`config.mk`:
```
export PLATFORM = ihp-sg13g2
export DESIGN_NAME = cook_program_controller_flat
export DESIGN_NICKNAME = d
export VERILOG_FILES = /design/src/rtl/cook_program_controller_if.sv /design/src/rtl/cook_program_controller.sv /design/src/flat_wrapper.sv
export SDC_FILE = /design/constraint.sdc
export NUM_CORES = 1
export LEC_CHECK = 0
export ABC_CLOCK_PERIOD_IN_PS = 2029
export BUFFER_PORTS_ARGS = -buffer_cell sg13g2_buf_2
export CORE_ASPECT_RATIO = 1.5
export CORE_UTILIZATION = 25
export CTS_CLUSTER_DIAMETER = 120
export CTS_CLUSTER_SIZE = 5
export DETAILED_ROUTE_END_ITERATION = 7
export PLACE_DENSITY = 0.5
export SLEW_MARGIN = 20
export SYNTH_ARGS = -nofsm -noshare
export SYNTH_HDL_FRONTEND = slang
export SYNTH_SLANG_ARGS = --single-unit
```
`constraint.sdc`:
```
create_clock -name clk -period 2.03 [get_ports clk]
set_input_delay 0.203 -clock clk [delete_from_list [all_inputs] [get_ports clk]]
set_output_delay 0.203 -clock clk [all_outputs]
set_load 0.005 [all_outputs]
```
`src/rtl/cook_program_controller_if.sv`:
```
// Command, table-write and status bundle of the multi-stage cook-programme controller.
interface cook_program_controller_if #(
  parameter int IDX_W  = 2,
  parameter int TIME_W = 13,
  parameter int PWR_W  = 3
);
  logic              i_stage_wr;
  logic [IDX_W-1:0]  i_stage_idx;
  logic [TIME_W-1:0] i_stage_sec;
  logic [PWR_W-1:0]  i_stage_pwr;
  logic              i_start;
  logic              i_pause;
  logic              i_cancel;
  logic              i_door_open;
  logic [1:0]        o_state;
  logic [IDX_W-1:0]  o_stage;
  logic [TIME_W-1:0] o_remaining;
  logic              o_pwr_pwm;
  logic              o_done;
  logic              o_alarm;
  logic              o_err;

  modport master (
    output i_stage_wr, i_stage_idx, i_stage_sec, i_stage_pwr,
    output i_start, i_pause, i_cancel, i_door_open,
    input  o_state, o_stage, o_remaining, o_pwr_pwm, o_done, o_alarm, o_err
  );

  modport slave (
    input  i_stage_wr, i_stage_idx, i_stage_sec, i_stage_pwr,
    input  i_start, i_pause, i_cancel, i_door_open,
    output o_state, o_stage, o_remaining, o_pwr_pwm, o_done, o_alarm, o_err
  );
endinterface

```
`src/rtl/cook_program_controller.sv`:
```
// Multi-stage cook-programme controller: stage table, 1 Hz prescaler, power PWM and alarm.
// Optional COOK_DOOR_AUTORESUME_EN: a door-caused pause resumes when the door closes.
module cook_program_controller #(
  parameter int CLK_HZ     = 100_000_000,
  parameter int NUM_STAGES = 4,
  parameter int TIME_W     = 13,
  parameter int MAX_SEC    = 5999,
  parameter int PWR_W      = 3,
  parameter int PWM_STEP   = 10_000,
  parameter int ALARM_SEC  = 3
) (
  input  logic                     clk,
  input  logic                     reset,
  cook_program_controller_if.slave bus
);
  localparam int IDX_W   = $clog2(NUM_STAGES);
  localparam int MAXLVL  = (1 << PWR_W) - 1;
  localparam int PRESC_W = (CLK_HZ > 1) ? $clog2(CLK_HZ) : 1;
  localparam int STEP_W  = (PWM_STEP > 1) ? $clog2(PWM_STEP) : 1;
  localparam int ALARM_W = $clog2(ALARM_SEC + 1);

  localparam logic [PRESC_W-1:0] PRESC_TC = PRESC_W'(CLK_HZ - 1);
  localparam logic [STEP_W-1:0]  STEP_TC  = STEP_W'(PWM_STEP - 1);
  localparam logic [PWR_W-1:0]   SLOT_TC  = PWR_W'(MAXLVL - 1);
  localparam logic [ALARM_W-1:0] ALARM_TC = ALARM_W'(ALARM_SEC - 1);
  localparam logic [IDX_W-1:0]   LAST_IDX = IDX_W'(NUM_STAGES - 1);
  localparam logic [TIME_W-1:0]  MAX_T    = TIME_W'(MAX_SEC);

  typedef enum logic [1:0] {
    ST_IDLE   = 2'd0,
    ST_RUN    = 2'd1,
    ST_PAUSED = 2'd2,
    ST_DONE   = 2'd3
  } state_t;

  logic [TIME_W-1:0]  sec_r [NUM_STAGES];
  logic [PWR_W-1:0]   pwr_r [NUM_STAGES];

  state_t             state_r, state_n;
  logic [IDX_W-1:0]   stage_r, stage_n;
  logic [TIME_W-1:0]  rem_r, rem_n;
  logic [PRESC_W-1:0] presc_r, presc_n;
  logic [STEP_W-1:0]  step_r, step_n;
  logic [PWR_W-1:0]   slot_r, slot_n;
  logic [PWR_W-1:0]   lvl_r, lvl_n;
  logic [ALARM_W-1:0] alarm_cnt_r, alarm_cnt_n;
  logic               door_pause_r, door_pause_n;
  logic               pwm_r, done_r, alarm_r, err_r;
  logic               done_n, err_n;

  logic               idle_like_s, tick_s, last_s, launch_s, end_s;
  logic [IDX_W-1:0]   nxt_idx_s;
  logic [TIME_W-1:0]  nxt_sec_s;

  assign idle_like_s = (state_r == ST_IDLE) || (state_r == ST_DONE);
  assign tick_s      = (presc_r == PRESC_TC);
  assign last_s      = (stage_r == LAST_IDX);
  assign nxt_idx_s   = stage_r + IDX_W'(1);
  assign nxt_sec_s   = last_s ? TIME_W'(0) : sec_r[nxt_idx_s];
  // The launch reads the table as it stood before any same-cycle write.
  assign launch_s    = idle_like_s && bus.i_start && !bus.i_door_open && (sec_r[0] != TIME_W'(0));
  assign end_s       = tick_s && (rem_r <= TIME_W'(1)) && (nxt_sec_s == TIME_W'(0));

  // Stage table: writes land only while no programme is active; seconds are clamped.
  always_ff @(posedge clk or negedge reset) begin
    if (!reset) begin
      for (int i = 0; i < NUM_STAGES; i++) begin
        sec_r[i] <= TIME_W'(0);
        pwr_r[i] <= PWR_W'(0);
      end
    end else if (bus.i_stage_wr && idle_like_s) begin
      sec_r[bus.i_stage_idx] <= (bus.i_stage_sec > MAX_T) ? MAX_T : bus.i_stage_sec;
      pwr_r[bus.i_stage_idx] <= bus.i_stage_pwr;
    end else begin
      sec_r <= sec_r;
      pwr_r <= pwr_r;
    end
  end

  // Next-state logic with priority cancel > door > pause > start.
  always_comb begin
    state_n      = state_r;
    stage_n      = stage_r;
    rem_n        = rem_r;
    presc_n      = presc_r;
    step_n       = step_r;
    slot_n       = slot_r;
    lvl_n        = lvl_r;
    alarm_cnt_n  = alarm_cnt_r;
    door_pause_n = door_pause_r;
    done_n       = 1'b0;
    err_n        = bus.i_stage_wr && !idle_like_s;
    if (bus.i_cancel) begin
      state_n      = ST_IDLE;
      stage_n      = IDX_W'(0);
      rem_n        = TIME_W'(0);
      presc_n      = PRESC_W'(0);
      alarm_cnt_n  = ALARM_W'(0);
      door_pause_n = 1'b0;
    end else if (launch_s) begin
      state_n      = ST_RUN;
      stage_n      = IDX_W'(0);
      rem_n        = sec_r[0];
      lvl_n        = pwr_r[0];
      presc_n      = PRESC_W'(0);
      step_n       = STEP_W'(0);
      slot_n       = PWR_W'(0);
      alarm_cnt_n  = ALARM_W'(0);
      door_pause_n = 1'b0;
    end else begin
      case (state_r)
        ST_IDLE: err_n = err_n | bus.i_start;
        ST_DONE: begin
          err_n = err_n | bus.i_start;
          if (tick_s) begin
            presc_n = PRESC_W'(0);
            if (alarm_cnt_r == ALARM_TC) begin
              state_n     = ST_IDLE;
              stage_n     = IDX_W'(0);
              alarm_cnt_n = ALARM_W'(0);
            end else begin
              alarm_cnt_n = alarm_cnt_r + ALARM_W'(1);
            end
          end else begin
            presc_n = presc_r + PRESC_W'(1);
          end
        end
        ST_RUN: begin
          step_n = (step_r == STEP_TC) ? STEP_W'(0) : step_r + STEP_W'(1);
          if (step_r == STEP_TC) begin
            slot_n = (slot_r == SLOT_TC) ? PWR_W'(0) : slot_r + PWR_W'(1);
          end else begin
            slot_n = slot_r;
          end
          presc_n = tick_s ? PRESC_W'(0) : presc_r + PRESC_W'(1);
          if (end_s) begin
            rem_n       = TIME_W'(0);
            done_n      = 1'b1;
            alarm_cnt_n = ALARM_W'(0);
          end else if (tick_s && (rem_r <= TIME_W'(1))) begin
            stage_n = nxt_idx_s;
            rem_n   = nxt_sec_s;
            lvl_n   = pwr_r[nxt_idx_s];
          end else if (tick_s) begin
            rem_n = rem_r - TIME_W'(1);
          end else begin
            rem_n = rem_r;
          end
          // A tick in the same cycle as pause/door is applied first; finishing beats pausing.
          if (end_s) begin
            state_n = ST_DONE;
          end else if (bus.i_door_open) begin
            state_n      = ST_PAUSED;
            door_pause_n = 1'b1;
          end else if (bus.i_pause) begin
            state_n      = ST_PAUSED;
            door_pause_n = 1'b0;
          end else begin
            state_n = ST_RUN;
          end
        end
        ST_PAUSED: begin
          if (bus.i_door_open) begin
            err_n = err_n | bus.i_start;
          end else if (bus.i_pause) begin
            door_pause_n = 1'b0;
          end else if (bus.i_start) begin
            state_n      = ST_RUN;
            door_pause_n = 1'b0;
`ifdef COOK_DOOR_AUTORESUME_EN
          end else if (door_pause_r) begin
            state_n      = ST_RUN;
            door_pause_n = 1'b0;
`endif
          end else begin
            state_n = ST_PAUSED;
          end
        end
        default: state_n = ST_IDLE;
      endcase
    end
  end

  // State and output registers.
  always_ff @(posedge clk or negedge reset) begin
    if (!reset) begin
      state_r      <= ST_IDLE;
      stage_r      <= IDX_W'(0);
      rem_r        <= TIME_W'(0);
      presc_r      <= PRESC_W'(0);
      step_r       <= STEP_W'(0);
      slot_r       <= PWR_W'(0);
      lvl_r        <= PWR_W'(0);
      alarm_cnt_r  <= ALARM_W'(0);
      door_pause_r <= 1'b0;
      pwm_r        <= 1'b0;
      done_r       <= 1'b0;
      alarm_r      <= 1'b0;
      err_r        <= 1'b0;
    end else begin
      state_r      <= state_n;
      stage_r      <= stage_n;
      rem_r        <= rem_n;
      presc_r      <= presc_n;
      step_r       <= step_n;
      slot_r       <= slot_n;
      lvl_r        <= lvl_n;
      alarm_cnt_r  <= alarm_cnt_n;
      door_pause_r <= door_pause_n;
      pwm_r        <= (state_n == ST_RUN) && (slot_n < lvl_n);
      done_r       <= done_n;
      alarm_r      <= (state_n == ST_DONE);
      err_r        <= err_n;
    end
  end

  assign bus.o_state     = state_r;
  assign bus.o_stage     = stage_r;
  assign bus.o_remaining = rem_r;
  assign bus.o_pwr_pwm   = pwm_r;
  assign bus.o_done      = done_r;
  assign bus.o_alarm     = alarm_r;
  assign bus.o_err       = err_r;
endmodule
```
`src/flat_wrapper.sv`:
```
// flat-port wrapper written by rule: the top's interface ports become plain ports
module cook_program_controller_flat 
#(
  parameter int CLK_HZ     = 100_000_000,
  parameter int NUM_STAGES = 4,
  parameter int TIME_W     = 13,
  parameter int MAX_SEC    = 5999,
  parameter int PWR_W      = 3,
  parameter int PWM_STEP   = 10_000,
  parameter int ALARM_SEC  = 3
)
  (clk, reset, bus_i_stage_wr, bus_i_stage_idx, bus_i_stage_sec, bus_i_stage_pwr, bus_i_start, bus_i_pause, bus_i_cancel, bus_i_door_open, bus_o_state, bus_o_stage, bus_o_remaining, bus_o_pwr_pwm, bus_o_done, bus_o_alarm, bus_o_err);
  cook_program_controller_if #(.TIME_W(TIME_W), .PWR_W(PWR_W)) bus_i ();
  input  logic clk;
  input  logic reset;
  input wire logic [$bits(bus_i.i_stage_wr)-1:0] bus_i_stage_wr;
  input wire logic [$bits(bus_i.i_stage_idx)-1:0] bus_i_stage_idx;
  input wire logic [$bits(bus_i.i_stage_sec)-1:0] bus_i_stage_sec;
  input wire logic [$bits(bus_i.i_stage_pwr)-1:0] bus_i_stage_pwr;
  input wire logic [$bits(bus_i.i_start)-1:0] bus_i_start;
  input wire logic [$bits(bus_i.i_pause)-1:0] bus_i_pause;
  input wire logic [$bits(bus_i.i_cancel)-1:0] bus_i_cancel;
  input wire logic [$bits(bus_i.i_door_open)-1:0] bus_i_door_open;
  output wire logic [$bits(bus_i.o_state)-1:0] bus_o_state;
  output wire logic [$bits(bus_i.o_stage)-1:0] bus_o_stage;
  output wire logic [$bits(bus_i.o_remaining)-1:0] bus_o_remaining;
  output wire logic [$bits(bus_i.o_pwr_pwm)-1:0] bus_o_pwr_pwm;
  output wire logic [$bits(bus_i.o_done)-1:0] bus_o_done;
  output wire logic [$bits(bus_i.o_alarm)-1:0] bus_o_alarm;
  output wire logic [$bits(bus_i.o_err)-1:0] bus_o_err;
  assign bus_i.i_stage_wr = bus_i_stage_wr;
  assign bus_i.i_stage_idx = bus_i_stage_idx;
  assign bus_i.i_stage_sec = bus_i_stage_sec;
  assign bus_i.i_stage_pwr = bus_i_stage_pwr;
  assign bus_i.i_start = bus_i_start;
  assign bus_i.i_pause = bus_i_pause;
  assign bus_i.i_cancel = bus_i_cancel;
  assign bus_i.i_door_open = bus_i_door_open;
  assign bus_o_state = bus_i.o_state;
  assign bus_o_stage = bus_i.o_stage;
  assign bus_o_remaining = bus_i.o_remaining;
  assign bus_o_pwr_pwm = bus_i.o_pwr_pwm;
  assign bus_o_done = bus_i.o_done;
  assign bus_o_alarm = bus_i.o_alarm;
  assign bus_o_err = bus_i.o_err;
  cook_program_controller #(.CLK_HZ(CLK_HZ), .NUM_STAGES(NUM_STAGES), .TIME_W(TIME_W), .MAX_SEC(MAX_SEC), .PWR_W(PWR_W), .PWM_STEP(PWM_STEP), .ALARM_SEC(ALARM_SEC)) u_core (.clk(clk), .reset(reset), .bus(bus_i));
endmodule
```
`ihp-sg13g2_excerpts/config.mk`:
```
# Some lines of ihp-sg13g2/config.mk
# The design's config.mk overrides what is set with ?=.
export DONT_USE_CELLS += \
sg13g2_lgcp_1 \
sg13g2_sighold \
sg13g2_slgcp_1 \
sg13g2_dfrbp_2
export IO_PLACER_V ?= Metal2
export IO_PLACER_H ?= Metal3
export CORE_MARGIN ?= 17.5
export PLACE_DENSITY ?= 0.65
export MIN_ROUTING_LAYER    ?= Metal2
export MAX_ROUTING_LAYER    ?= Metal5
```
`ihp-sg13g2_excerpts/tech.lef`:
```
# Some lines of ihp-sg13g2/lef/sg13g2_tech.lef
LAYER Metal2
  TYPE ROUTING ;
  DIRECTION VERTICAL ;
  PITCH 0.48 ;
  WIDTH 0.20 ;
END Metal2
LAYER Metal3
  TYPE ROUTING ;
  DIRECTION HORIZONTAL ;
  PITCH 0.42 ;
  WIDTH 0.20 ;
END Metal3
LAYER Metal4
  TYPE ROUTING ;
  DIRECTION VERTICAL ;
  PITCH 0.48 ;
  WIDTH 0.20 ;
END Metal4
LAYER Metal5
  TYPE ROUTING ;
  DIRECTION HORIZONTAL ;
  PITCH 0.42 ;
  WIDTH 0.20 ;
END Metal5
# Some lines of ihp-sg13g2/lef/sg13g2_stdcell.lef
SITE CoreSite
  CLASS CORE ;
  SIZE 0.48 BY 3.78 ;
END CoreSite
```
`ihp-sg13g2_excerpts/setRC.tcl`:
```
# Some lines of ihp-sg13g2/setRC.tcl
# Resistance in kohm and capacitance in pF, per um of wire. Final timing uses extracted values instead.
set_layer_rc -layer Metal2 -resistance 2.53519E-03 -capacitance 1.69121E-04
set_layer_rc -layer Metal3 -resistance 1.54329E-03 -capacitance 1.82832E-04
set_layer_rc -layer Metal4 -resistance 6.31424E-04 -capacitance 1.66454E-04
set_layer_rc -layer Metal5 -resistance 6.84051E-04 -capacitance 8.57431E-05
set_wire_rc -signal -resistance 2.07259E-03 -capacitance 1.73072E-04
set_wire_rc -clock -resistance 2.48603E-03 -capacitance 1.44812E-04
```
`ihp-sg13g2_excerpts/cells.lib`:
```
/* An excerpt, not the whole library; the values are those that the flow read. It holds, for a
   selection of cell families, the type with the most instances after synthesis (run 1). It also
   covers part of the worst setup path after synthesis (run 1). Some of that path's arcs have their
   delay table, with only the index points near the path's slews and loads. Everything else is left
   out. */
/* ihp-sg13g2/lib/sg13g2_stdcell_typ_1p20V_25C.lib */
library (sg13g2_stdcell_typ_1p20V_25C) {
  delay_model : table_lookup;
  capacitive_load_unit (1,pf);
  leakage_power_unit : "1pW";
  time_unit : "1ns";
  voltage_unit : "1V";
  nom_temperature : 25;
  nom_voltage : 1.2;
  operating_conditions (sg13g2_stdcell_typ_1p20V_25C) {
    process : 1;
    temperature : 25;
    voltage : 1.2;
  }
  lu_table_template (TIMING_DELAY_7x7ds1) {
    variable_1 : input_net_transition;
    variable_2 : total_output_net_capacitance;
  }
  cell (sg13g2_buf_8) {
    area : 23.5872;
    pin (X) {
      direction : "output";
      function : "A";
      max_capacitance : 2.4;
      timing () {
        related_pin : "A";
        timing_sense : positive_unate;
        timing_type : combinational;
        cell_rise (TIMING_DELAY_7x7ds1) {
          index_1 ("0.0186, 0.0966");
          index_2 ("0.001, 0.1872");
          values ( \
            "0.0558704, 0.128711", \
            "0.0936785, 0.167695" \
          );
        }
      }
    }
    pin (A) {
      direction : "input";
      capacitance : 0.00856578;
    }
  }
  cell (sg13g2_dfrbpq_1) {
    area : 48.9888;
    cell_leakage_power : 510.516;
    pin (Q) {
      direction : "output";
      function : "IQ";
      max_capacitance : 0.3;
      timing () {
        related_pin : "CLK";
        timing_sense : non_unate;
        timing_type : rising_edge;
        cell_rise (TIMING_DELAY_7x7ds1) {
          index_1 ("0.0186, 0.0966");
          index_2 ("0.001, 0.0234");
          values ( \
            "0.156312, 0.221556", \
            "0.193883, 0.259702" \
          );
        }
      }
    }
    pin (CLK) {
      direction : "input";
      capacitance : 0.00276968;
    }
    pin (D) {
      direction : "input";
      capacitance : 0.00141962;
    }
    pin (RESET_B) {
      direction : "input";
      capacitance : 0.00508666;
    }
    ff (IQ,IQN) {
      clear : "RESET_B'";
      clocked_on : "CLK";
      next_state : "D";
    }
  }
  cell (sg13g2_nand2_1) {
    area : 7.2576;
    cell_leakage_power : 81.2456;
    pin (Y) {
      direction : "output";
      function : "!(A*B)";
      max_capacitance : 0.3;
    }
    pin (A) {
      direction : "input";
      capacitance : 0.00288593;
    }
    pin (B) {
      direction : "input";
      capacitance : 0.00297812;
    }
  }
  cell (sg13g2_o21ai_1) {
    area : 9.072;
    cell_leakage_power : 126.64;
    pin (Y) {
      direction : "output";
      function : "!((A1+A2)*B1)";
      max_capacitance : 0.3;
      timing () {
        related_pin : "A1";
        timing_sense : negative_unate;
        timing_type : combinational;
        cell_rise (TIMING_DELAY_7x7ds1) {
          index_1 ("0.0186, 0.0966, 0.174");
          index_2 ("0.001, 0.0234");
          values ( \
            "0.0668415, 0.223627", \
            "0.0953483, 0.256032", \
            "0.113884, 0.283765" \
          );
        }
      }
    }
    pin (A1) {
      direction : "input";
      capacitance : 0.00337155;
    }
    pin (A2) {
      direction : "input";
      capacitance : 0.0033406;
    }
    pin (B1) {
      direction : "input";
      capacitance : 0.00320963;
    }
  }
  cell (sg13g2_or4_1) {
    area : 14.5152;
    pin (X) {
      direction : "output";
      function : "(A+B+C+D)";
      max_capacitance : 0.3;
      timing () {
        related_pin : "B";
        timing_sense : positive_unate;
        timing_type : combinational;
        cell_fall (TIMING_DELAY_7x7ds1) {
          index_1 ("0.0186, 0.0966, 0.174, 0.3294");
          index_2 ("0.001, 0.0234");
          values ( \
            "0.181325, 0.268258", \
            "0.207851, 0.294941", \
            "0.227657, 0.315357", \
            "0.258387, 0.349032" \
          );
        }
      }
    }
    pin (A) {
      direction : "input";
      capacitance : 0.00258785;
    }
    pin (B) {
      direction : "input";
      capacitance : 0.00249715;
    }
    pin (C) {
      direction : "input";
      capacitance : 0.00246439;
    }
    pin (D) {
      direction : "input";
      capacitance : 0.00238229;
    }
  }
}
```
Word-level counts from Yosys, hierarchy flattened
Cells that the tools add are included.
- register bits: 134
- input port bits: 25
- output and inout bits: 21
- word-level logic and storage cells: 146
- add/subtract/negate cells: 6
- $lt $le $gt $ge: 6
- equal/unequal tests: 15
- multiplexer cells: 69
- bitwise operators: 4
- reduce and logical (&&, ||, !) cells: 26
- operator list (kind ; number):
    2-to-1 mux 13 bit ; 11
    2-to-1 mux 27 bit ; 4
    bitwise mux 52 bit ; 1
    2-to-1 mux 14 bit ; 3
    2-to-1 mux 2 bit ; 21
    2-to-1 mux 3 bit ; 13
    adder 27 x 1 -> 27 bit, second input constant ; 1
    equality test 27 bit, second input constant ; 1
    binary-select mux 13 bit (select 2 bit) ; 1
    demux 13 bit (select 2 bit) ; 1
    adder 14 x 1 -> 14 bit, second input constant ; 1
    equality test 14 bit, second input constant ; 1
    > comparator 13 bit, second input constant ; 1
    less-or-equal comparator 13 x 1 -> 1 bit, second input constant ; 1
    zero test 13 bit ; 1
    nonzero test 13 bit ; 1
    subtractor 13 x 1 -> 13 bit, second input constant ; 1
    bitwise mux 12 bit ; 1
    inequality test 4 x 2 -> 1 bit, second input constant ; 3
    equality test 2 bit, second input constant ; 5
    logical AND 1 bit ; 9
    inequality test 4 x 3 -> 1 bit, second input constant ; 2
    one-hot mux 2 bit (2 select lines) ; 2
    2-to-1 mux 1 bit ; 7
    25 further kinds ; 33

Longest topological paths before layout
Gate-level depths: netlist (run 1).
- depth after elaboration: 14
- mapped depth: 12
- gate-level depth less buffers: 8

Worst setup path before layout (run 1)
No wires, ideal clock.
- path kind: reg-to-reg
- from: register u_core.stage_r[0] (netlist: u_core.bus.o_stage[0])
- to: register u_core.alarm_cnt_r[1]
- data arrival time: 1433 ps
- data required time: 1913 ps
- path slack: 480 ps
- cell stages (with the launch flop): 11
- cells stage by stage: dfrbpq_1 -> buf_8 -> mux2_1 -> a22oi_1 -> nand4_1 -> or4_1 -> buf_1 -> o21ai_1 -> o21ai_1 -> nor3_1 -> a21o_1
- cells in the longest elaborated chain, start to end: 10
- elaborated cells on any way between the ends: 11
- RTL lines (what ; RTL line ; source):
    start, declared ; cook_program_controller.sv:40 ; logic [IDX_W-1:0] stage_r, stage_n;
    start signal, assigned ; cook_program_controller.sv:202 ; stage_r <= stage_n;
    adder 2 x 1 -> 2 bit ; cook_program_controller.sv:58 ; assign nxt_idx_s = stage_r + IDX_W'(1);
    inverter 2 -> 3 bit (not written as such) ; cook_program_controller.sv:59 ; assign nxt_sec_s = last_s ? TIME_W'(0) : sec_r[nxt_idx_s];
    binary-select mux 13 bit (select 2 bit) ; cook_program_controller.sv:59 ;
    2-to-1 mux 13 bit (not written as such) (2 in series) ; cook_program_controller.sv:59 ;
    2-to-1 mux 13 bit * ; cook_program_controller.sv:59 ;
    zero test 13 bit * ; cook_program_controller.sv:62 ; assign end_s = tick_s && (rem_r <= TIME_W'(1)) && (nxt_sec_s == TIME_W'(0));
    logical AND 1 bit * ; cook_program_controller.sv:62 ;
    inequality test 4 x 2 -> 1 bit (no line) * ; - ;
    AND reduction 3 bit (no line) * ; - ;
    end signal, assigned ; cook_program_controller.sv:208 ; alarm_cnt_r <= alarm_cnt_n;
    end, declared ; cook_program_controller.sv:46 ; logic [ALARM_W-1:0] alarm_cnt_r, alarm_cnt_n;
Every way passes the cells marked *; elsewhere a longest branch is shown, timed or not. The select of a mux whose other input is x is not followed.
A chain may end at the register's enable or synchronous reset.

Worst setup path in the final report (run 1)
- from: register u_core.rem_r[8] (netlist: u_core.bus.o_remaining[8])
- to: register u_core.pwm_r (netlist: u_core.bus.o_pwr_pwm)
- cells in the longest elaborated chain, start to end: 9
- elaborated cells on any way between the ends: 15
- RTL lines (what ; RTL line ; source):
    start, declared ; cook_program_controller.sv:41 ; logic [TIME_W-1:0] rem_r, rem_n;
    start signal, assigned ; cook_program_controller.sv:203 ; rem_r <= rem_n;
    less-or-equal comparator 13 x 1 -> 1 bit * ; cook_program_controller.sv:62, cook_program_controller.sv:140 ;
    logical AND 1 bit * ; cook_program_controller.sv:62, cook_program_controller.sv:140 ;
    2-to-1 mux 3 bit / logical AND 1 bit (equally long branches) ; cook_program_controller.sv:140, cook_program_controller.sv:62 ;
    2-to-1 mux 3 bit / 2-to-1 mux 2 bit (equally long branches) ; cook_program_controller.sv:136, cook_program_controller.sv:150 ;
    2-to-1 mux 3 bit / one-hot mux 2 bit (3 select lines) (equally long branches) ; cook_program_controller.sv:111 ; case (state_r)
    2-to-1 mux 3 bit / 2-to-1 mux 2 bit (equally long branches) ; cook_program_controller.sv:100 ; end else if (launch_s) begin
    2-to-1 mux 3 bit / 2-to-1 mux 2 bit (equally long branches) ; cook_program_controller.sv:93 ; if (bus.i_cancel) begin
    < comparator 3 bit / equality test 2 x 1 -> 1 bit (equally long branches) ; cook_program_controller.sv:210 ; pwm_r <= (state_n == ST_RUN) && (slot_n < lvl_n);
    logical AND 1 bit * ; cook_program_controller.sv:210 ;
    end signal, assigned ; cook_program_controller.sv:210 ;
    end, declared ; cook_program_controller.sv:48 ; logic pwm_r, done_r, alarm_r, err_r;
Every way passes the cells marked *; elsewhere a longest branch is shown, timed or not.

Cells and area after synthesis (run 1), for the excerpt's cell types
- cells by type (cell type ; number ; area of all instances (um2)):
    dfrbpq_1 ; 134 ; 6564.5
    o21ai_1 ; 92 ; 834.6
    nand2_1 ; 90 ; 653.2
    or4_1 ; 6 ; 87.1
    buf_8 ; 3 ; 70.8
    other types (31) ; 428 ; 4476.9
    total ; 753 ; 12687.1

Worst setup path after synthesis (run 1), arc by arc
No wires, ideal clock.
- path kind: reg-to-reg
- launch clock arrival: 0.0000 ns
- arc by arc (cell type ; timing arc ; edges ; input transition (ns) ; fanout ; load (pF) ; cell delay (ns)):
    dfrbpq_1 ; CLK->Q ; rise->rise ; 0.0000 ; 3 ; 0.0164 ; 0.1920
    buf_8 ; A->X ; rise->rise ; 0.0762 ; 10 ; 0.0517 ; 0.1038
    mux2_1 ; S->X ; rise->fall ; 0.0411 ; 1 ; 0.0029 ; 0.1538
    a22oi_1 ; B1->Y ; fall->rise ; 0.0351 ; 2 ; 0.0061 ; 0.0939
    nand4_1 ; D->Y ; rise->fall ; 0.0928 ; 2 ; 0.0082 ; 0.1657
    or4_1 ; B->X ; fall->fall ; 0.1338 ; 1 ; 0.0022 ; 0.2222
    buf_1 ; A->X ; fall->fall ; 0.0405 ; 7 ; 0.0214 ; 0.1125
    o21ai_1 ; A1->Y ; fall->rise ; 0.0742 ; 1 ; 0.0033 ; 0.1035
    o21ai_1 ; B1->Y ; rise->fall ; 0.0804 ; 3 ; 0.0108 ; 0.0950
    nor3_1 ; B->Y ; fall->rise ; 0.0902 ; 1 ; 0.0027 ; 0.1097
    a21o_1 ; B1->X ; rise->rise ; 0.0802 ; 1 ; 0.0014 ; 0.0810
- data arrival time: 1.4333 ns
- data required time: 1.9129 ns
- path slack: 0.4796 ns

==> results.json, run 1 <==
{
  "leakagePower_nw": 2260,
  "hpwlAfterDp_mm": 20.7,
  "viasPerCell": 6.47,
  "finalSetupViolCount": 0,
  "number_of_instances_in_the_synthesized_netlist": 753,
  "synth.area.mux_share": 0.0576,
  "drv_fanout": 1,
  "placedInstanceArea_um2": 13400,
  "drive_above_1_share": 0.132,
  "outcome": "complete, but fails checks",
  "start_util": 0.254,
  "power_per_cell_area_nw_per_um2": 573,
  "insertion_delay_ns": 0.37,
  "ys_ff_latch": 134,
  "clock-root-buffer": "sg13g2_buf_8",
  "clock_tree_from_tritoncts": "built",
  "max-slew-margin-rel": 0.798,
  "yosys.area.top_type": "sg13g2_dfrbpq_1",
  "grt_util_all_layers": 0.0528,
  "synth-simple-area-share": 0.218,
  "cts_made_buffers": 49,
  "syn_avg_cell_area_um2": 16.9,
  "num_tap_cells": 0,
  "grt_pass1_vias": 5932,
  "critPathArrivalTime_ns": 2.07,
  "post_synthesis_cell_area_um2": 12700,
  "detail_route.wirelength_mm": 26.6,
  "placedCellCount": 841,
  "antennaDiodeCount": 0,
  "critical_path.max_fanout": 6,
  "finalInstanceArea_um2": 15000,
  "largest_net_degree_at_the_start_of_global_routing": 17,
  "number_of_antenna_violations_at_the_first_check_in_global_routing": 0,
  "drt_pass1_iterations": 4,
  "grt_overflow_total": 0,
  "final_cells": 902,
  "max_clk_rate_mhz": 544,
  "finalWorstPathRequiredPeriod_ns": 1.84,
  "period_share": 0.905,
  "synth-warning-count": 1,
  "num_io_pins": 46,
  "placement_rows": 72,
  "post_detailed_route_drc_marker_count": 0,
  "io_buffers": 45,
  "final_core_utilization": 0.300,
  "critical_path_class": "register to register",
  "type_of_element_launching_the_critical_path": "register",
  "ir_worst_vdd_mv": 12.0,
  "grt_pass1_wl_mm": 41.1,
  "failed_checks": "fanout limit",
  "most-common-layout-cells": "sg13g2_dfrbpq_1 (133), sg13g2_o21ai_1 (92), sg13g2_nand2_1 (90), sg13g2_buf_1 (80), sg13g2_nor2_1 (79)",
  "place.gp.congestion": 0.483,
  "synth.yosys.seq_area_share": 0.517,
  "required_time_worst_endpoint_ns": 2.27,
  "die-width_um": 219,
  "die_height_um": 311,
  "floorplan.core_area_um2": 49900,
  "design.die.area_um2": 68100,
  "netlist_top_cells_area": "sg13g2_dfrbpq_1 (52%), sg13g2_o21ai_1 (6.6%), sg13g2_nand2_1 (5.1%)",
  "clock_tree.buffer_depth": 3,
  "antenna_left": 0,
  "setup_repair_after_global_routing_missed_its_margin": "true",
  "crit_path_end_kind": "register",
  "path_clk_slew_ns": 0.02,
  "synth_compound_area_frac": 0.122,
  "distinct_cell_type_count_of_the_synthesized_netlist": 36,
  "finalMaxSlewViolations": 0,
  "first_iter_violations": 303,
  "timing.clock.skew_ns": 0.00711,
  "synth.top_cell.area_share": 0.517,
  "drt-wirelength-per-cell_um": 29.5,
  "max-cap-violations": 0,
  "largest_family_of_logic_cells_by_synthesized_area": "simple AND/OR/NAND/NOR gates",
  "net_count_after_synthesis": 778,
  "finalHoldViolCount": 0,
  "htree_num_levels": 5,
  "final_common_cell": "sg13g2_dfrbpq_1",
  "num_vias": 5832,
  "cts_sinks": 134,
  "post_synth_xor_area_fraction": 0.0423,
  "min-delay-path-class": "input port to register",
  "synth_ff_type": "sg13g2_dfrbpq_1",
  "worstMarginPinSlew_ns": 0.507,
  "fin_nets": 923,
  "areaGrowthSynthToFinish_pct": 18.0
}
synthesized netlist by cell type (all sizes together) (5+ instances only):
cell type,n
nor2b,14
nor2,80
or4,6
dfrbpq,134
nand3,21
xor2,23
and3,5
buf,45
inv,23
mux2,34
a22oi,27
nand2,90
and4,5
nand4,22
a21oi,39
or2,5
nand2b,15
nor3,17
and2,12
o21ai,92
nor4,12
xnor2,14
nand3b,8
logic make-up (layout without fill, tap and decap cells):
| group | Yosys count | after routing |
|---|---|---|
| simple gates | 314 | 314 |
| compound gates | 163 | 163 |
| flops | 134 | 134 |
| xor+xnor | 37 | 37 |
| buf+inv | 68 | 217 |
| mux | 37 | 37 |
per-layer routing:
| metal | GRT usage | vias up | routed length, um |
|---|---|---|---|
| Metal1 | - | 3038 | - |
| Metal2 | 0.144 | 2701 | 15100 |
| Metal3 | 0.0737 | 93 | 10500 |
| Metal4 | 0.00102 | 0 | 971 |
| Metal5 | 0 | - | 0 |
critical path: stages (launching register included):
cell             delay [ns]
sg13g2_dfrbpq_1        0.22
sg13g2_nor4_1          0.28
sg13g2_nand3_1         0.28
sg13g2_or4_1           0.28
sg13g2_nor2_1          0.16
sg13g2_a21oi_1         0.15
sg13g2_o21ai_1         0.12
sg13g2_nand4_1         0.13
sg13g2_a21oi_1         0.08
path summary, 6_finish.rpt:
check                                                           start                        endpoint  slack [ns]  depth (start not counted)
min in group asynchronous                                       reset    u_core.sec_r[46]$_DFFE_PN0P_        0.23                          2
worst max-delay path            u_core.bus.o_remaining[8]$_DFFE_PN0P_  u_core.bus.o_pwr_pwm$_DFF_PN0_        0.19                          8
worst max register to register  u_core.bus.o_remaining[8]$_DFFE_PN0P_  u_core.bus.o_pwr_pwm$_DFF_PN0_        0.19                          8
worst min register to register           u_core.sec_r[26]$_DFFE_PN0P_    u_core.sec_r[26]$_DFFE_PN0P_        0.28                          2
max in group asynchronous                                       reset    u_core.step_r[5]$_DFFE_PN0P_        1.30                          3
worst min-delay path                               bus_i_stage_pwr[2]     u_core.pwr_r[8]$_DFFE_PN0P_        0.06                          2
area by class of cell:
class / instances / area, um^2
clock buffers: 49 / 1500
clock inverters: 6 / 32.7
fillers: 3311 / 34900
inverters: 23 / 127
multi-input cells: 551 / 5590
flip-flops and latches: 134 / 6570
repair buffers: 139 / 1160
what timing repair did:
item                                    4_1_cts  5_1_grt
endpoints found under the hold margin         0        0
endpoints found under the setup margin        1       14
setup buffers                                 0        6
pin swaps                                     1        3
hold buffers                                  0        0
resized for setup                             0        2
metrics by stage:
stage	worst slack [ns]	hold WS, ns	total power [W]	TNS (ns)
3_3_place_gp	0.0644	0.275	0.00531	0
6_report	0.192	0.0580	0.00858	0
3_5_place_dp	-0.00185	0.276	0.00531	-0.00185
4_1_cts	0.0171	0.0286	0.00863	0
5_1_grt	-0.0289	0.0190	0.00890	-0.0289
2_1_floorplan	0.480	0.262	0.00491	0
state kept, by name (all words and copies together) (netlist names):
name	flops
u_core.bus.o_pwr_pwm	1
u_core.sec_r	52
u_core.slot_r	3
u_core.lvl_r	3
u_core.alarm_cnt_r	2
u_core.bus.o_remaining	13
u_core.presc_r	27
u_core.bus.o_done	1
u_core.pwr_r	12
u_core.bus.o_stage	2
u_core.bus.o_alarm	1
u_core.step_r	14
u_core.bus.o_err	1
u_core.bus.o_state	2
where the power goes:
part | internal [W] | switching [W]
Sequential | 0.00412 | 0.000189
Combinational | 0.000439 | 0.000526
Clock | 0.00234 | 0.000966
(Power assumes the default switching activity.)
==> run 2: changes to the inputs <==
Settings changed: CORE_UTILIZATION 25 to 55, PLACE_DENSITY 0.5 to 0.86, SKIP_LAST_GASP set to 1.
==> results.json, run 2 (synthesized netlist as in run 1, its figures left out) <==
{
  "leakagePower_nw": 579,
  "finalSetupViolCount": 0,
  "registers.top_by_ff_count": "u_core.sec_r",
  "drv_fanout": 1,
  "die_height_um": 221,
  "min-delay-path-class": "input port to register",
  "totalNegativeSetupSlack_ns": 0,
  "timing.clock.skew_ns": 0.0148,
  "place.gp.congestion": 0.535,
  "num_io_pins": 46,
  "detail_route.wirelength_mm": 25.0,
  "metal4_length_mm": 2.03,
  "htree_num_levels": 5,
  "period_share": 0.952,
  "grt_overflow_total": 0,
  "drt-wirelength-per-cell_um": 28.1,
  "multiInputGateArea_um2": 5590,
  "die-width_um": 159,
  "route.layer.metal2.wl_mm": 13.8,
  "insertion_delay_ns": 0.37,
  "grt_pass1_vias": 5937,
  "first_iter_violations": 411,
  "critical_path.max_fanout": 8,
  "crit_path_end_kind": "register",
  "outcome": "complete, but fails checks",
  "design_power_total_w": 0.00859,
  "fin_nets": 913,
  "largest_net_degree_at_the_start_of_global_routing": 17,
  "setup_repair_after_global_routing_missed_its_margin": "false",
  "most-common-layout-cells": "sg13g2_dfrbpq_1 (134), sg13g2_o21ai_1 (92), sg13g2_nand2_1 (90), sg13g2_nor2_1 (79), sg13g2_buf_1 (76)",
  "antenna_left": 0,
  "finalHoldViolCount": 0,
  "filler_cell_count": 1030,
  "register_area_um2": 6560,
  "design.die.area_um2": 35100,
  "grt_pass1_wl_mm": 39.5,
  "drt_pass1_iterations": 4,
  "biggest_regs": "u_core.sec_r (52), u_core.presc_r (27), u_core.step_r (14)",
  "critical_path_class": "register to register",
  "post_detailed_route_drc_marker_count": 0,
  "start_util": 0.567,
  "path_clk_slew_ns": 0.02,
  "ir_worst_vdd_mv": 6.20,
  "max-cap-violations": 0,
  "grt_util_all_layers": 0.0968,
  "finalWorstPathRequiredPeriod_ns": 1.93,
  "metal3RoutedLength_mm": 9.13,
  "floorplan.core_area_um2": 22400,
  "antennaDiodeCount": 0,
  "max-slew-margin-rel": 0.833,
  "io_buffers": 45,
  "clock-root-buffer": "sg13g2_buf_8",
  "clock_tree.buffer_depth": 3,
  "critPathArrivalTime_ns": 2.18,
  "worstMarginPinSlew_ns": 0.419,
  "final_common_cell": "sg13g2_dfrbpq_1",
  "hpwlAfterDp_mm": 18.4,
  "num_tap_cells": 0,
  "type_of_element_launching_the_critical_path": "register",
  "largest_reg_flops": 52,
  "power_per_cell_area_nw_per_um2": 578,
  "cts_made_buffers": 49,
  "cts_sinks": 134,
  "num_vias": 6135,
  "cts.hold.buffers_added": 0,
  "number_of_antenna_violations_at_the_first_check_in_global_routing": 0,
  "required_time_worst_endpoint_ns": 2.28,
  "placement_rows": 48,
  "max_clk_rate_mhz": 517,
  "finalMaxSlewViolations": 0,
  "clock_tree_from_tritoncts": "built",
  "failed_checks": "fanout limit",
  "cts_post_setup_buffers_inserted": 0,
  "drive_above_1_share": 0.124,
  "viasPerCell": 6.88,
  "areaGrowthSynthToFinish_pct": 17.1
}
[run 2: cell count changes in the layout (fill, tap and decap cells not counted)]
cell             change
sg13g2_buf_1         -4
sg13g2_buf_2         -3
sg13g2_buf_4         -2
sg13g2_buf_8         -1
sg13g2_dfrbpq_1      +1
sg13g2_dfrbpq_2      -1
sg13g2_or4_1         +1
sg13g2_or4_2         -1
[run 2: cell type report]
class / instances / area share
Sequential cell: 134 / 0.442
Multi-Input combinational cell: 551 / 0.376
Clock buffer: 49 / 0.101
Timing Repair Buffer: 129 / 0.0704
Inverter: 23 / 0.00854
Clock inverter: 6 / 0.00220
[run 2: final timing paths]
| check | from | end | slack (ns) | cells past startpoint |
|---|---|---|---|---|
| max | u_core.bus.o_stage[0]$_DFFE_PN0P_ | u_core.alarm_cnt_r[1]$_DFFE_PN0P_ | 0.1 | 9 |
| min | bus_i_stage_pwr[0] | u_core.pwr_r[9]$_DFFE_PN0P_ | 0.06 | 2 |
| max reg2reg | u_core.bus.o_stage[0]$_DFFE_PN0P_ | u_core.alarm_cnt_r[1]$_DFFE_PN0P_ | 0.1 | 9 |
| min reg2reg | u_core.sec_r[13]$_DFFE_PN0P_ | u_core.sec_r[13]$_DFFE_PN0P_ | 0.28 | 2 |
| max in group asynchronous | reset | u_core.sec_r[29]$_DFFE_PN0P_ | 1.33 | 4 |
| min in group asynchronous | reset | u_core.presc_r[3]$_DFFE_PN0P_ | 0.20 | 2 |
[run 2: per-layer routing]
| layer | track usage | part of all wire | vias to the layer above |
|---|---|---|---|
| Metal2 | 0.278 | 0.55 | 2808 |
| Metal1 | - | - | 3018 |
| Metal4 | 0.00833 | 0.081 | 7 |
| Metal3 | 0.123 | 0.36 | 302 |
| Metal5 | 0 | 0.0018 | - |
[run 2: what timing repair did]
action | 4_1_cts | 5_1_grt
setup endpoints to repair | 0 | 2
hold endpoints to repair | 0 | 0
gates resized for setup | 0 | 0
[run 2: stage by stage]
| step | area (um^2) | setup slack [ns] | cells | util | hold WS (ns) |
|---|---|---|---|---|---|
| 2_1_floorplan | 12700 | 0.480 | 753 | - | 0.262 |
| 3_3_place_gp | 13300 | 0.187 | 837 | 0.595 | 0.272 |
| 3_5_place_dp | 13300 | 0.0966 | 837 | 0.595 | 0.280 |
| 4_1_cts | 14900 | 0.0870 | 892 | 0.664 | 0.0417 |
| 5_1_grt | 14900 | 0.00333 | 892 | 0.664 | 0.0326 |
| 6_report | 14900 | 0.0972 | 892 | 0.664 | 0.0576 |
[run 2: critical path, cell delays in order (launching register included)]
cell and delay (ns):
sg13g2_dfrbpq_1 0.28, sg13g2_buf_2 0.20, sg13g2_mux2_1 0.20, sg13g2_a22oi_1 0.12, sg13g2_nand4_1 0.21, sg13g2_or4_1 0.33
sg13g2_o21ai_1 0.14, sg13g2_o21ai_1 0.13, sg13g2_nor3_1 0.13, sg13g2_a21o_1 0.09
[run 2: power breakdown]
part	internal, W	switching (W)
Sequential	0.00412	0.000223
Combinational	0.000429	0.000508
Clock	0.00234	0.000978
==> run 3: changes to the inputs <==
Settings changed: ABC_CLOCK_PERIOD_IN_PS 2029 to 1680, CORE_UTILIZATION 55 to 54, PLACE_DENSITY 0.86 to 0.88.
Clock period 2.03 ns to 1.68 ns, I/O delays scaled along.
==> results.json, run 3 (synthesized netlist as in run 1, its figures left out) <==
{
  "place.gp.congestion": 0.507,
  "drt-wirelength-per-cell_um": 28.1,
  "setup.reg_to_reg.worst_slack_ns": -0.04,
  "drive_above_1_share": 0.133,
  "viasPerCell": 6.97,
  "io_buffers": 45,
  "worst_slack_ns": -0.0407,
  "leakagePower_nw": 609,
  "worstHoldEndpoint": "u_core.pwr_r[5]$_DFFE_PN0P_",
  "finalWorstPathRequiredPeriod_ns": 1.72,
  "filler_cell_count": 984,
  "type_of_element_launching_the_critical_path": "register",
  "critical_path_class": "register to register",
  "critPathArrivalTime_ns": 1.97,
  "drv_fanout": 1,
  "required_time_worst_endpoint_ns": 1.93,
  "min_from": "bus_i_stage_pwr[2]",
  "critical_path.max_fanout": 8,
  "startpoint_of_the_worst_slack_reg_to_reg_timing_path": "u_core.bus.o_stage[0]$_DFFE_PN0P_",
  "largest_net_degree_at_the_start_of_global_routing": 17,
  "cts_sinks": 134,
  "start_util": 0.549,
  "finalSetupViolCount": 4,
  "die_height_um": 223,
  "detail_route.wirelength_mm": 27.1,
  "placement_rows": 49,
  "worstReg2RegEnd": "u_core.alarm_cnt_r[0]$_DFFE_PN0P_",
  "max_clk_rate_mhz": 581,
  "outcome": "complete, but fails checks",
  "clock-root-buffer": "sg13g2_buf_8",
  "areaGrowthSynthToFinish_pct": 22.2,
  "post_detailed_route_drc_marker_count": 0,
  "netSwitchingPower_w": 0.00211,
  "period_share": 1.02,
  "max-slew-margin-rel": 0.876,
  "totalNegativeSetupSlack_ns": -0.108,
  "internal_power_w": 0.00838,
  "min-delay-path-class": "input port to register",
  "clock_tree_from_tritoncts": "built",
  "number_of_antenna_violations_at_the_first_check_in_global_routing": 0,
  "most-common-layout-cells": "sg13g2_buf_1 (136), sg13g2_dfrbpq_1 (133), sg13g2_o21ai_1 (92), sg13g2_nand2_1 (90), sg13g2_nor2_1 (78)",
  "antenna_left": 0,
  "insertion_delay_ns": 0.37,
  "power.share.clock": 0.381,
  "crit_path_largest_cell_delay_ns": 0.32,
  "finalMaxSlewViolations": 0,
  "startpoint_of_the_worst_setup_timing_path": "u_core.bus.o_stage[0]$_DFFE_PN0P_",
  "setup_repair_after_global_routing_missed_its_margin": "true",
  "netSwitchingFraction": 0.201,
  "fin_nets": 984,
  "grt_util_all_layers": 0.103,
  "htree_num_levels": 5,
  "grt_pass1_vias": 6191,
  "ir_worst_vdd_mv": 20.9,
  "crit_path_end_kind": "register",
  "largest_reg_flops": 52,
  "worst_setup_slack_after_placement_ns": -0.0466,
  "grt_overflow_total": 0,
  "failed_checks": "fanout limit, setup timing",
  "clock_tree.buffer_depth": 3,
  "hpwlAfterDp_mm": 19.2,
  "path_clk_slew_ns": 0.03,
  "design.die.area_um2": 35700,
  "worstPathCellList": "buf_8 > mux2_1 > a22oi_1 > nand4_1 > or4_1 > o21ai_1 > o21ai_1 > buf_2 > mux2_1",
  "worstMarginPinSlew_ns": 0.311,
  "max-cap-violations": 0,
  "seq_power_share": 0.496,
  "floorplan.core_area_um2": 23100,
  "timing.clock.skew_ns": 0.00981,
  "drt_pass1_iterations": 5,
  "final_common_cell": "sg13g2_buf_1",
  "registers.top_by_ff_count": "u_core.sec_r",
  "antennaDiodeCount": 0,
  "final_cells": 963,
  "die-width_um": 160,
  "num_tap_cells": 0,
  "worst_r2r_path_depth": 9,
  "hold-path-cell-count": 2,
  "cpMaxStageDelayCell": "sg13g2_or4_1",
  "cts_made_buffers": 49,
  "biggest_regs": "u_core.sec_r (52), u_core.presc_r (27), u_core.step_r (14)",
  "first_iter_violations": 532,
  "finalHoldViolCount": 0,
  "num_io_pins": 46,
  "num_vias": 6713,
  "grt_pass1_wl_mm": 42.1,
  "power_frac_comb": 0.123,
  "placedCellCount": 891,
  "power_per_cell_area_nw_per_um2": 677
}
==> run 3: worst max-delay path by stage <==
stage / to / slack (ns) / cells after the start
6_report: u_core.alarm_cnt_r[0]$_DFFE_PN0P_ / -0.04 / 9
5_1_grt: u_core.alarm_cnt_r[0]$_DFFE_PN0P_ / -0.1 / 9
4_1_cts: u_core.bus.o_pwr_pwm$_DFF_PN0_ / -0.02 / 10
3_5_place_dp: u_core.bus.o_pwr_pwm$_DFF_PN0_ / -0.05 / 11
3_3_place_gp: u_core.bus.o_pwr_pwm$_DFF_PN0_ / 0.03 / 10
2_1_floorplan: u_core.alarm_cnt_r[1]$_DFFE_PN0P_ / 0.13 / 10
==> run 3: routing by layer <==
metal / wire [um] / global-route usage / part of all wire / vias up
Metal3: 9510 / 0.125 / 0.35 / 473
Metal2: 14600 / 0.304 / 0.54 / 3060
Metal5: 14 / 0 / 0.00052 / -
Metal4: 2980 / 0.00855 / 0.11 / 10
Metal1: - / - / - / 3170
==> run 3: per-stage QoR <==
stage	utilization	total power [W]	hold slack (ns)	area (um^2)
after floorplan	-	0.00593	0.262	12700
after global placement	0.595	0.00640	0.272	13800
after detailed placement	0.595	0.00645	0.279	13800
after CTS	0.663	0.0105	0.00135	15300
after global routing	0.671	0.0109	0.00210	15500
final	0.671	0.0105	0.0327	15500
==> run 3: what timing repair did <==
| action | CTS | global route |
|---|---|---|
| pin swaps | 5 | 16 |
| gates cloned | 0 | 0 |
| setup buffers | 2 | 13 |
| gates resized for setup | 2 | 14 |
| endpoints found under the hold margin | 1 | 2 |
| hold buffers | 1 | 1 |
| endpoints found under the setup margin | 4 | 20 |
==> run 3: layout make-up <==
type / instances / area (um^2) / area share
clock inverter: 6 / 32.7 / 0.00211
timing repair buffer: 200 / 1630 / 0.105
clock buffer: 49 / 1500 / 0.0970
multi-input combinational: 551 / 5640 / 0.364
sequential: 134 / 6570 / 0.424
inverter: 23 / 127 / 0.00819
==> run 3: power groups by stage <==
stage,sequential [W],combinational [W],clock (W)
floorplan,0.00516,0.000766,0
global placement,0.00520,0.00120,0
detailed placement,0.00522,0.00123,0
CTS,0.00519,0.00127,0.00401
global route,0.00524,0.00144,0.00418
finish,0.00520,0.00129,0.00400
==> run 3: worst max-delay path, delay by kind of cell (launching register included) <==
| family | cells | cell delay (ns) |
|---|---|---|
| simple gates | 2 | 0.54 |
| compound gates | 3 | 0.35 |
| mux | 2 | 0.30 |
| buf+inv | 2 | 0.21 |
| flops | 1 | 0.20 |
